`src/rtl/spi_slave_if.sv`:
```
// Host-side handshake bundle for spi_slave: TX holding buffer in, RX word out,
// plus the status pulses and busy flag.
interface spi_slave_if #(
    parameter int DATA_WIDTH = 8
);
    logic [DATA_WIDTH-1:0] tx_data;
    logic                  tx_valid;
    logic                  tx_ready;
    logic [DATA_WIDTH-1:0] rx_data;
    logic                  rx_valid;
    logic                  rx_ready;
    logic                  tx_underrun;
    logic                  rx_overrun;
    logic                  busy;

    modport slave (
        input  tx_data, tx_valid, rx_ready,
        output tx_ready, rx_data, rx_valid, tx_underrun, rx_overrun, busy
    );

    modport master (
        output tx_data, tx_valid, rx_ready,
        input  tx_ready, rx_data, rx_valid, tx_underrun, rx_overrun, busy
    );
endinterface

```
`src/rtl/spi_slave.sv`:
```
// SPI slave, mode 0 (CPOL=0, CPHA=0), MSB first, oversampled by axi_aclk.
// sclk/cs/mosi are resynchronized; all SPI activity is decoded from edges of
// the synchronized sclk. One-word TX holding buffer, one-word RX output register.
// DATA_WIDTH must be >= 2 and must match the interface's DATA_WIDTH.
module spi_slave #(
    parameter int DATA_WIDTH  = 8,
    parameter int SYNC_STAGES = 2
) (
    input  logic        axi_aclk,
    input  logic        axi_aresetn,
    input  logic        sclk,
    input  logic        cs,
    input  logic        mosi,
    output logic        miso,
    spi_slave_if.slave  bus
);

    localparam int CW = $clog2(DATA_WIDTH + 1);

    typedef enum logic {IDLE, ACTIVE} state_t;

    state_t state_q, state_d;

    logic [SYNC_STAGES-1:0] sclk_sync, cs_sync, mosi_sync;
    logic                   sclk_q, cs_q;
    // Shift register of 1s after reset; the top bit says the cs synchronizer
    // now reflects the pin, so the preset->pin transition is not a real edge.
    logic [SYNC_STAGES:0]   sync_vld;

    logic sclk_s, cs_s, mosi_s;
    logic sclk_rise, sclk_fall, cs_fall, cs_rise;
    logic start, stop, active_rise, active_fall, word_done, tx_take, tx_load;

    logic [DATA_WIDTH-1:0] shift_tx;
    logic [DATA_WIDTH-2:0] shift_rx;
    logic [DATA_WIDTH-1:0] rx_word;
    logic [CW-1:0]         bit_cnt;
    logic                  reload_pend;   // next falling edge reloads shift_tx
    logic                  urun_pend;     // zero-filled word reported at its first rise
    logic [DATA_WIDTH-1:0] tx_buf;
    logic                  tx_full;
    logic [DATA_WIDTH-1:0] rx_data_q;
    logic                  rx_valid_q;
    logic                  tx_underrun_q, rx_overrun_q;

    assign sclk_s = sclk_sync[SYNC_STAGES-1];
    assign cs_s   = cs_sync[SYNC_STAGES-1];
    assign mosi_s = mosi_sync[SYNC_STAGES-1];

    assign sclk_rise = sclk_s & ~sclk_q;
    assign sclk_fall = ~sclk_s & sclk_q;
    assign cs_fall   = ~cs_s & cs_q & sync_vld[SYNC_STAGES];
    assign cs_rise   = cs_s & ~cs_q;

    // Input synchronizers and one-cycle-delayed copies for edge detection.
    always_ff @(posedge axi_aclk) begin
        if (!axi_aresetn) begin
            sclk_sync <= '0;
            cs_sync   <= '1;
            mosi_sync <= '0;
            sclk_q    <= 1'b0;
            cs_q      <= 1'b1;
            sync_vld  <= '0;
        end else begin
            sclk_sync <= (sclk_sync << 1) | SYNC_STAGES'(sclk);
            cs_sync   <= (cs_sync << 1) | SYNC_STAGES'(cs);
            mosi_sync <= (mosi_sync << 1) | SYNC_STAGES'(mosi);
            sclk_q    <= sclk_s;
            cs_q      <= cs_s;
            sync_vld  <= {sync_vld[SYNC_STAGES-1:0], 1'b1};
        end
    end

    // FSM state register.
    always_ff @(posedge axi_aclk) begin
        if (!axi_aresetn) state_q <= IDLE;
        else              state_q <= state_d;
    end

    // FSM next state plus frame start/stop strobes.
    always_comb begin
        state_d = state_q;
        start   = 1'b0;
        stop    = 1'b0;
        case (state_q)
            IDLE: begin
                if (cs_fall) begin
                    state_d = ACTIVE;
                    start   = 1'b1;
                end
            end
            ACTIVE: begin
                if (cs_rise) begin
                    state_d = IDLE;
                    stop    = 1'b1;
                end
            end
            default: state_d = IDLE;
        endcase
    end

    // A cs rise wins over an sclk edge in the same cycle: the frame is over.
    assign active_rise = (state_q == ACTIVE) && !stop && sclk_rise;
    assign active_fall = (state_q == ACTIVE) && !stop && sclk_fall;
    assign word_done   = active_rise && (bit_cnt == CW'(DATA_WIDTH - 1));
    assign tx_take     = start || (active_fall && reload_pend);
    assign tx_load     = bus.tx_valid && !tx_full;
    assign rx_word     = {shift_rx, mosi_s};

    // Datapath: TX buffer, shift registers, bit counter, RX register, pulses.
    // The reload after the last word of a frame still consumes the buffer;
    // an empty buffer there is only flagged as underrun if another bit starts.
    always_ff @(posedge axi_aclk) begin
        if (!axi_aresetn) begin
            shift_tx      <= '0;
            shift_rx      <= '0;
            bit_cnt       <= '0;
            reload_pend   <= 1'b0;
            urun_pend     <= 1'b0;
            tx_buf        <= '0;
            tx_full       <= 1'b0;
            rx_data_q     <= '0;
            rx_valid_q    <= 1'b0;
            tx_underrun_q <= 1'b0;
            rx_overrun_q  <= 1'b0;
        end else begin
            tx_underrun_q <= (start && !tx_full) || (active_rise && urun_pend);
            rx_overrun_q  <= 1'b0;

            if (tx_take)          shift_tx <= tx_full ? tx_buf : '0;
            else if (active_fall) shift_tx <= shift_tx << 1;

            if (stop || start)    reload_pend <= 1'b0;
            else if (word_done)   reload_pend <= 1'b1;
            else if (active_fall) reload_pend <= 1'b0;

            if (stop || start)                    urun_pend <= 1'b0;
            else if (active_fall && reload_pend)  urun_pend <= !tx_full;
            else if (active_rise)                 urun_pend <= 1'b0;

            if (tx_load) begin
                tx_buf  <= bus.tx_data;
                tx_full <= 1'b1;
            end else if (tx_take && tx_full) begin
                tx_full <= 1'b0;
            end

            if (stop || start) begin
                bit_cnt  <= '0;
                shift_rx <= '0;
            end else if (active_rise) begin
                shift_rx <= rx_word[DATA_WIDTH-2:0];
                bit_cnt  <= word_done ? '0 : bit_cnt + CW'(1);
            end

            if (word_done) begin
                if (!rx_valid_q || bus.rx_ready) begin
                    rx_data_q  <= rx_word;
                    rx_valid_q <= 1'b1;
                end else begin
                    rx_overrun_q <= 1'b1;
                end
            end else if (rx_valid_q && bus.rx_ready) begin
                rx_valid_q <= 1'b0;
            end
        end
    end

    assign miso            = (state_q == ACTIVE) ? shift_tx[DATA_WIDTH-1] : 1'b0;
    assign bus.busy        = (state_q == ACTIVE);
    assign bus.tx_ready    = ~tx_full;
    assign bus.rx_data     = rx_data_q;
    assign bus.rx_valid    = rx_valid_q;
    assign bus.tx_underrun = tx_underrun_q;
    assign bus.rx_overrun  = rx_overrun_q;

endmodule

```
`src/flat_wrapper.sv`:
```
// flat-port wrapper written by rule: the top's interface ports become plain ports
module spi_slave_flat 
#(
    parameter int DATA_WIDTH  = 8,
    parameter int SYNC_STAGES = 2
)
  (axi_aclk, axi_aresetn, sclk, cs, mosi, miso, bus_tx_data, bus_tx_valid, bus_rx_ready, bus_tx_ready, bus_rx_data, bus_rx_valid, bus_tx_underrun, bus_rx_overrun, bus_busy);
  spi_slave_if #(.DATA_WIDTH(DATA_WIDTH)) bus_i ();
  input  logic axi_aclk;
  input  logic axi_aresetn;
  input  logic sclk;
  input  logic cs;
  input  logic mosi;
  output logic miso;
  input wire logic [$bits(bus_i.tx_data)-1:0] bus_tx_data;
  input wire logic [$bits(bus_i.tx_valid)-1:0] bus_tx_valid;
  input wire logic [$bits(bus_i.rx_ready)-1:0] bus_rx_ready;
  output wire logic [$bits(bus_i.tx_ready)-1:0] bus_tx_ready;
  output wire logic [$bits(bus_i.rx_data)-1:0] bus_rx_data;
  output wire logic [$bits(bus_i.rx_valid)-1:0] bus_rx_valid;
  output wire logic [$bits(bus_i.tx_underrun)-1:0] bus_tx_underrun;
  output wire logic [$bits(bus_i.rx_overrun)-1:0] bus_rx_overrun;
  output wire logic [$bits(bus_i.busy)-1:0] bus_busy;
  assign bus_i.tx_data = bus_tx_data;
  assign bus_i.tx_valid = bus_tx_valid;
  assign bus_i.rx_ready = bus_rx_ready;
  assign bus_tx_ready = bus_i.tx_ready;
  assign bus_rx_data = bus_i.rx_data;
  assign bus_rx_valid = bus_i.rx_valid;
  assign bus_tx_underrun = bus_i.tx_underrun;
  assign bus_rx_overrun = bus_i.rx_overrun;
  assign bus_busy = bus_i.busy;
  spi_slave #(.DATA_WIDTH(DATA_WIDTH), .SYNC_STAGES(SYNC_STAGES)) u_core (.axi_aclk(axi_aclk), .axi_aresetn(axi_aresetn), .sclk(sclk), .cs(cs), .mosi(mosi), .miso(miso), .bus(bus_i));
endmodule
```
`config.mk`:
```
export PLATFORM = asap7
export DESIGN_NAME = spi_slave_flat
export DESIGN_NICKNAME = d
export VERILOG_FILES = /design/src/rtl/spi_slave_if.sv /design/src/rtl/spi_slave.sv /design/src/flat_wrapper.sv
export SDC_FILE = /design/constraint.sdc
export NUM_CORES = 1
export LEC_CHECK = 0
export ABC_AREA = 1
export BUFFER_PORTS_ARGS = -buffer_cell BUFx2_ASAP7_75t_R
export CORE_MARGIN = 0.5
export CORE_UTILIZATION = 40
export CORNER = WC
export DETAILED_ROUTE_END_ITERATION = 10
export MAX_ROUTING_LAYER = M5
export PLACE_DENSITY = 0.62
export SETUP_SLACK_MARGIN = 40.0
export SKIP_CTS_REPAIR_TIMING = 1
export SLEW_MARGIN = 10
export SYNTH_ARGS = -nofsm -noshare
export SYNTH_HDL_FRONTEND = slang
export SYNTH_SLANG_ARGS = --single-unit
```
`constraint.sdc`:
```
# times in ps, capacitances in fF
create_clock -name axi_aclk -period 570 [get_ports axi_aclk]
set_input_delay 114 -clock axi_aclk [delete_from_list [all_inputs] [get_ports axi_aclk]]
set_output_delay 114 -clock axi_aclk [all_outputs]
set_load 2 [all_outputs]
```
==> results of run 1 <==
-- power breakdown --
part / switching, mW / leakage [nW] / internal (mW)
registers: 0.00166 / 141 / 0.0885
clock network: 0.0264 / 8.60 / 0.0115
logic: 0.00596 / 285 / 0.00445
total: 0.0340 / 435 / 0.105
-- metrics by stage --
| step | hold slack, ps | cell area, µm² | std cells | setup WS (ps) | utilization (%) |
|---|---|---|---|---|---|
| final | 46.3 | 38.6 | 359 | 136 | 45.2 |
| after global routing | 35.3 | 38.6 | 359 | 108 | 45.2 |
| after CTS | 43.0 | 38.6 | 359 | 132 | 45.2 |
| after detailed placement | 68.3 | 38.0 | 351 | 145 | 44.5 |
| after global placement | 67.7 | 38.0 | 351 | 152 | 44.5 |
| after floorplan | 67.4 | 35.0 | 268 | 225 | - |
-- sequential cells by signal (all words and copies together), names as in the netlist --
| register | flops |
|---|---|
| u_core.bit_cnt | 4 |
| u_core.bus.busy | 1 |
| u_core.bus.rx_data | 8 |
| u_core.bus.rx_overrun | 1 |
| u_core.bus.rx_valid | 1 |
| u_core.bus.tx_underrun | 1 |
| u_core.cs_q | 1 |
| u_core.cs_sync | 2 |
| u_core.mosi_sync | 2 |
| u_core.reload_pend | 1 |
| u_core.sclk_q | 1 |
| u_core.sclk_sync | 2 |
| u_core.shift_rx | 7 |
| u_core.shift_tx | 8 |
| u_core.sync_vld | 3 |
| u_core.tx_buf | 8 |
| u_core.tx_full | 1 |
| u_core.urun_pend | 1 |
-- how the worst min path moves through the flow --
stage,from,end,slack (ps),cells past startpoint
after global routing,mosi,u_core.mosi_sync[0],35,2
after detailed placement,u_core.cs_sync[0],u_core.cs_sync[1],68,1
after CTS,sclk,u_core.sclk_sync[0],43,2
after global placement,u_core.cs_sync[0],u_core.cs_sync[1],68,1
after floorplan,u_core.cs_sync[0],u_core.cs_sync[1],67,1
final,sclk,u_core.sclk_sync[0],46,2
-- final cells by class --
type | instances | area [µm²]
clock buffers | 7 | 0.554
clock inverters | 1 | 0.0729
fillers | 430 | 46.7
inverters | 43 | 1.97
multi-input cells | 155 | 16.2
flip-flops and latches | 53 | 15.5
well taps | 68 | 1.98
repair buffers | 32 | 2.33
-- cell usage after synthesis, drive strengths merged --
master | instances | share of area [%]
NOR2 | 22 | 5.7
OR2 | 1 | 0.25
AO21 | 1 | 0.25
NAND2 | 46 | 12
OA21 | 3 | 0.88
OA211 | 8 | 2.7
AND2 | 5 | 1.3
NOR3 | 1 | 0.46
OAI21 | 18 | 6.0
OAI22 | 1 | 0.42
DFFHQN | 53 | 44
AND3 | 13 | 3.3
INV | 43 | 5.6
BUF | 17 | 3.8
NAND3 | 10 | 4.6
AOI21 | 26 | 8.7
-- routing by layer --
layer / part of all wire, % / track usage [%]
M6: 0 / -
M7: 0 / -
M3: 42 / 10.2
M5: 2.1 / 1.51
M2: 51 / 15.2
M4: 4.3 / 2.05
-- kinds of logic (layout without fill, tap and decap cells) --
kind of cell / after synthesis / in the layout
compound gates: 57 / 57
buf+inv: 60 / 83
flops: 53 / 53
simple gates: 98 / 98
==> flow_summary.toml, run 1 <==
[logic_synthesis]
synth_comb_area_leader = "simple AND/OR/NAND/NOR gates"
ys_ff_latch = 53
synth-compound-area-share_pct = 18.9
syn_avg_cell_area_um2 = 0.131
syn_inst = 268
syn-cell-area_um2 = 35.0
ys_types = 22
ys_seq_area_share_pct = 44.2
synth-adder-area-share_pct = 0
synthSimpleGateAreaFrac_pct = 27.5
synth_nets = 283
synth_xor_area_share_pct = 0
yosysWarnings = 1

[die]
placementRows = 34
initial_core_util_pct = 41.0
ios = 29
core_area_um2 = 85.3
die_area_um2 = 107
die_w_um = 10.4
chipHeight_um = 10.4

[power]
leakage_nw = 435
ir_drop_uv = 958
cellPowerDensity_nw_per_um2 = 3600
power_uw = 139

[place]
gp_congestion = 0.519
dp_hpwl_um = 345
portBuffers = 28

[worst_setup_path]
crit_end = "u_core.bus.rx_data[7]"
cp_cell_sequence = "INVx2 > AOI21x1 > NAND2x2 > NOR2x2 > INVx2 > OAI21x1 > AOI21x1"
reg2reg_slack_ps = 136
start_kind = "register"
path_depth = 7
slowest_delay_ps = 116
crit_arrival_ps = 501
crit_start = "u_core.cs_sync[1]"
crit_family = "simple AND/OR/NAND/NOR gates"
cp_slowest_cell = "DFFHQNx1"
critical_path_class = "register to register"
ff2ff_path_depth = 7
crit_path_max_fanout = 12
cp.required_ps = 637
endpoint_kind = "register"
r2r-end = "u_core.bus.rx_data[7]"
path_buf_inv = 2
reg2reg_from = "u_core.cs_sync[1]"

[global_route]
grt_pass1_vias = 1923
grt-ovfl-total = 0
grt_max_degree = 25
grt_pass1_wl_um = 829
global_route.usage.total_pct = 7.62

[route]
routed_wl_um = 467
final_antenna_net_count = 0
wl_m3_um = 198
drc = 0
routed_via_density = 5.53
wl_per_cell_um = 1.30
drt_iter0_markers = 77
routed-wl-m4_um = 20
wl_m2_um = 237
vias = 1986
dr.pass1.iters = 2

[clocking]
cts.sinks = 53
cts_root_buf = "BUFx2"
cts_made_buffers = 5
htree_levels = 2
clock_latency_ps = 88
clockBufferDepth = 2
cts_tree = "built"
clk_pin_slew_ps = 71

[timing]
setup-tns-final_ps = 0
max_freq_mhz = 2300
setup_viol = 0
fin_crit_ps = 434
hold_viol = 0
slew_headroom_pct = 32.0
worst_slew_pin_slew_ps = 218
skew_ps = 11.7
fin_crit_sh_pct = 76.1
slew_viol_final = 0
rsz0062_at_grt = "false"

[layout]
final_common_cell = "DFFHQNx1"
syn_to_final_growth_pct = 10.3
final_cell_mix = "DFFHQNx1, NAND2x1, INVx1, BUFx2, AOI21x1"
n_antenna_cell = 0
drive_above_1_share_pct = 22.7
nets = 305

[run]
drv_cap = 0

[outcome]
status = "complete, no violations"

[worst_hold_path]
holdCritPathClass = "input port to register"
Note: power is estimated with default switching activity, not from simulation.
==> run 2: changes to the inputs <==
==> constraint.sdc (replaced) <==
# times in ps, capacitances in fF
create_clock -name axi_aclk -period 450 [get_ports axi_aclk]
set_input_delay 90 -clock axi_aclk [delete_from_list [all_inputs] [get_ports axi_aclk]]
set_output_delay 90 -clock axi_aclk [all_outputs]
set_load 2 [all_outputs]
==> flow_summary.toml, run 2 (synthesized netlist as in run 1, its figures left out) <==
[worst_setup_path]
crit_top_cell = "BUFx2"
cp_cell_sequence = "BUFx2 > BUFx2"
start_kind = "register"
crit_start = "u_core.tx_full"
ff2ff_path_depth = 6
reg2reg_from = "u_core.bus.busy"
slowest_delay_ps = 99
cp.required_ps = 360
reg2reg_slack_ps = 66
crit_arrival_ps = 304
r2r-end = "u_core.shift_tx[7]"
crit_path_max_fanout = 11
cp_slowest_cell = "DFFHQNx1"
endpoint_kind = "output pin"
crit_end = "bus_tx_ready"
critical_path_class = "register to output pin"

[die]
die_w_um = 10.4
initial_core_util_pct = 41.0
chipHeight_um = 10.4
ios = 29
core_area_um2 = 85.3
placementRows = 34
die_area_um2 = 107

[worst_hold_path]
holdCritPathClass = "input port to register"
hold_start = "mosi"

[clocking]
clockBufferDepth = 2
cts.sinks = 53
cts_tree = "built"
htree_levels = 2
clk_pin_slew_ps = 73
cts_made_buffers = 5
cts_root_buf = "BUFx2"
clock_latency_ps = 88

[timing]
fin_crit_ps = 394
hold_viol = 0
worst_slew_pin_slew_ps = 225
fin_crit_sh_pct = 87.5
slew_viol_final = 0
timing.final.ws_setup_ps = 56.3
setup_viol = 0
slew_headroom_pct = 29.7
skew_ps = 9.97
max_freq_mhz = 2540
setup-tns-final_ps = 0
rsz0062_at_grt = "false"

[layout]
final_common_cell = "DFFHQNx1"
fillers = 438
final_cell_mix = "DFFHQNx1, NAND2x1, BUFx2"
regArea_um2 = 15.5
syn_to_final_growth_pct = 13.0
n_antenna_cell = 0
nets = 307
drive_above_1_share_pct = 23.5
finalInstanceArea_um2 = 39.5
multi_input_area_um2 = 16.3

[route]
dr.pass1.iters = 4
final_antenna_net_count = 0
routed_via_density = 5.49
drt_iter0_markers = 31
vias = 1982
wl_per_cell_um = 1.30
wl_m3_um = 207
routed_wl_um = 469
routed-wl-m4_um = 23
wl_m2_um = 226
drc = 0

[place]
portBuffers = 28
place_area_um2 = 38.1
gp_congestion = 0.530
dpl_worst_slack_ps = 69.2
dp_hpwl_um = 345

[global_route]
grt_pass1_wl_um = 828
grt_pass1_vias = 1937
grt-ovfl-total = 0
grt_max_degree = 25
global_route.usage.total_pct = 7.49

[power]
power.share.combinational_pct = 6.5
ir_drop_uv = 1530
seqPwrFrac_pct = 54.8
intPower_uw = 164
cellPowerDensity_nw_per_um2 = 5280
leakage_nw = 456
p_sw_uw = 44.8
power_switching_share_pct = 21.5
clkPwrFrac_pct = 38.7
power_uw = 209

[outcome]
status = "complete, no violations"

[run]
drv_cap = 0
-- run 2: changes by cell type in the layout (fill, tap and decap cells not counted), sizes merged --
cell  before  now
BUF       39   42
INV       44   43
-- run 2: worst min path at each step --
stage,to,slack (ps),cells past startpoint
2_1_floorplan,u_core.cs_sync[1],67,1
3_3_place_gp,u_core.cs_sync[1],68,1
3_5_place_dp,u_core.cs_sync[1],68,1
4_1_cts,u_core.sclk_sync[0],15,2
5_1_grt,u_core.mosi_sync[0],10,2
6_report,u_core.mosi_sync[0],18,2
-- run 2: power by group through the flow --
stage               combinational (mW)  sequential [mW]  clock, mW
floorplan                       0.0120            0.119          0
CTS                             0.0137            0.114     0.0819
detailed placement              0.0136            0.119          0
global placement                0.0135            0.119          0
finish                          0.0137            0.114     0.0807
global route                    0.0145            0.115     0.0847
-- run 2: per-layer routing --
metal | track usage, % | vias up | share of wire (%)
M5 | 1.70 | 0 | 2.3
M4 | 1.75 | 15 | 4.9
M7 | - | - | 0
M3 | 10.5 | 66 | 44
M2 | 14.3 | 1021 | 48
M1 | - | 880 | -
M6 | - | 0 | 0
-- run 2: stage by stage --
step / cells / hold slack, ps / util (%)
final: 361 / 18.1 / 46.4
after global routing: 361 / 10.2 / 46.4
after CTS: 361 / 14.7 / 46.2
after detailed placement: 353 / 67.8 / 44.7
after global placement: 353 / 68.5 / 44.7
after floorplan: 268 / 67.4 / -
-- run 2: layout make-up --
class,count,share of cell area (%)
multi-input combinational,155,41.3
sequential,53,39.1
clock buffer,8,3.32
tap,68,5.01
timing repair buffer,34,6.27
inverter,43,4.98
-- run 2: worst max-delay path: cells and delay by family (launching register included) --
kind / cells / cell delay, ps
buf+inv: 2 / 118
flops: 1 / 99
==> run 3: changes to the inputs <==
--- a/config.mk
+++ b/config.mk
@@ -8,11 +8,11 @@
 export ABC_AREA = 1
 export BUFFER_PORTS_ARGS = -buffer_cell BUFx2_ASAP7_75t_R
 export CORE_MARGIN = 0.5
-export CORE_UTILIZATION = 40
+export CORE_UTILIZATION = 55
 export CORNER = WC
 export DETAILED_ROUTE_END_ITERATION = 10
 export MAX_ROUTING_LAYER = M5
-export PLACE_DENSITY = 0.62
+export PLACE_DENSITY = 0.79
 export SETUP_SLACK_MARGIN = 40.0
 export SKIP_CTS_REPAIR_TIMING = 1
 export SLEW_MARGIN = 10
==> flow_summary.toml, run 3 (synthesized netlist as in run 1, its figures left out) <==
[die]
initial_core_util_pct = 56.7
chipHeight_um = 8.97
ios = 29
die_w_um = 8.97
die_area_um2 = 80.5
placementRows = 29
core_area_um2 = 61.7

[global_route]
global_route.usage.total_pct = 9.90
grt-ovfl-total = 0
grt_pass1_vias = 1863
grt_pass1_wl_um = 775
grt_max_degree = 25

[route]
wl_per_cell_um = 1.26
dr.pass1.iters = 2
final_antenna_net_count = 0
vias = 1973
drt_iter0_markers = 12
drc = 0
routed_via_density = 5.64
routed_wl_um = 441

[timing]
fin_hold_ws_ps = 24.0
rsz0062_at_grt = "false"
fin_crit_ps = 392
slew_viol_final = 0
fin_crit_sh_pct = 87.1
slew_headroom_pct = 31.7
max_freq_mhz = 2550
worst_slew_pin_slew_ps = 219
skew_ps = 10.2
timing.final.ws_setup_ps = 58.0
setup_viol = 0
setup-tns-final_ps = 0
hold_viol = 0

[power]
leakage_nw = 446
power_uw = 190
cellPowerDensity_nw_per_um2 = 4900
ir_drop_uv = 2310

[place]
gp_congestion = 0.517
portBuffers = 28
dp_hpwl_um = 334
dpl_worst_slack_ps = 73.7

[outcome]
status = "complete, no violations"

[clocking]
clockBufferDepth = 2
clock_latency_ps = 86
cts_tree = "built"
cts.sinks = 53
cts_root_buf = "BUFx2"
cts_made_buffers = 5
htree_levels = 2
clk_pin_slew_ps = 69

[worst_setup_path]
critical_path_class = "register to register"
crit_arrival_ps = 456
start_kind = "register"
crit_path_max_fanout = 13
cp.required_ps = 514
endpoint_kind = "register"

[worst_hold_path]
holdCritPathClass = "input port to register"

[run]
drv_cap = 0

[layout]
drive_above_1_share_pct = 22.9
final_common_cell = "DFFHQNx1"
syn_to_final_growth_pct = 10.7
fillers = 354
nets = 307
final_cell_mix = "DFFHQNx1, NAND2x1, BUFx2"
n_antenna_cell = 0
==> run 3: cell count changes in the layout (fill, tap and decap cells not counted) <==
cell | before | now
NOR3x2 | 1 | 0
NOR3x1 | 0 | 1
BUFx4f | 0 | 1
BUFx24 | 2 | 1
BUFx2 | 40 | 39
==> run 3: layout make-up <==
cell class | instances | area [µm²] | area share, %
multi-input combinational | 155 | 16.2 | 41.9
timing repair buffer | 34 | 2.48 | 6.40
inverter | 43 | 1.97 | 5.08
tap | 58 | 1.69 | 4.37
clock buffer | 7 | 0.919 | 2.37
sequential | 53 | 15.5 | 39.9
==> run 3: path summary, 6_finish.rpt <==
check | start | to | depth (start not counted) | slack, ps
worst max-delay path | u_core.bus.busy | u_core.shift_rx[6] | 5 | 58
worst min-delay path | mosi | u_core.mosi_sync[0] | 2 | 24
worst max register to register | u_core.bus.busy | u_core.shift_rx[6] | 5 | 58
worst min register to register | u_core.cs_sync[0] | u_core.cs_sync[1] | 1 | 62
==> run 3: critical path, stage by stage (launching register included) <==
cell and delay, ps:
DFFHQNx1 117, AND2x2 52, NAND2x2 31, INVx2 26
NOR3x1 79, AND3x1 65
==> run 3: layer usage <==
metal / global-route usage, % / up-vias / routed length (µm)
M7: - / - / 0
M6: - / 0 / 0
M5: 2.19 / 0 / 11
M4: 2.42 / 14 / 29
M3: 14.4 / 63 / 202
M2: 18.3 / 1016 / 198
M1: - / 880 / -
==> run 3: metrics by stage <==
stage / cell area (µm²) / instances / util, %
after floorplan: 35.0 / 268 / -
after global placement: 37.8 / 343 / 61.2
after detailed placement: 37.8 / 343 / 61.2
after CTS: 38.7 / 350 / 62.7
after global routing: 38.7 / 350 / 62.7
final: 38.7 / 350 / 62.7
==> run 3: report_power, final <==
group / internal, mW / leakage, nW / switching [mW]
combinational: 0.00564 / 289 / 0.00754
clock: 0.0296 / 16.5 / 0.0324
sequential: 0.112 / 141 / 0.00206
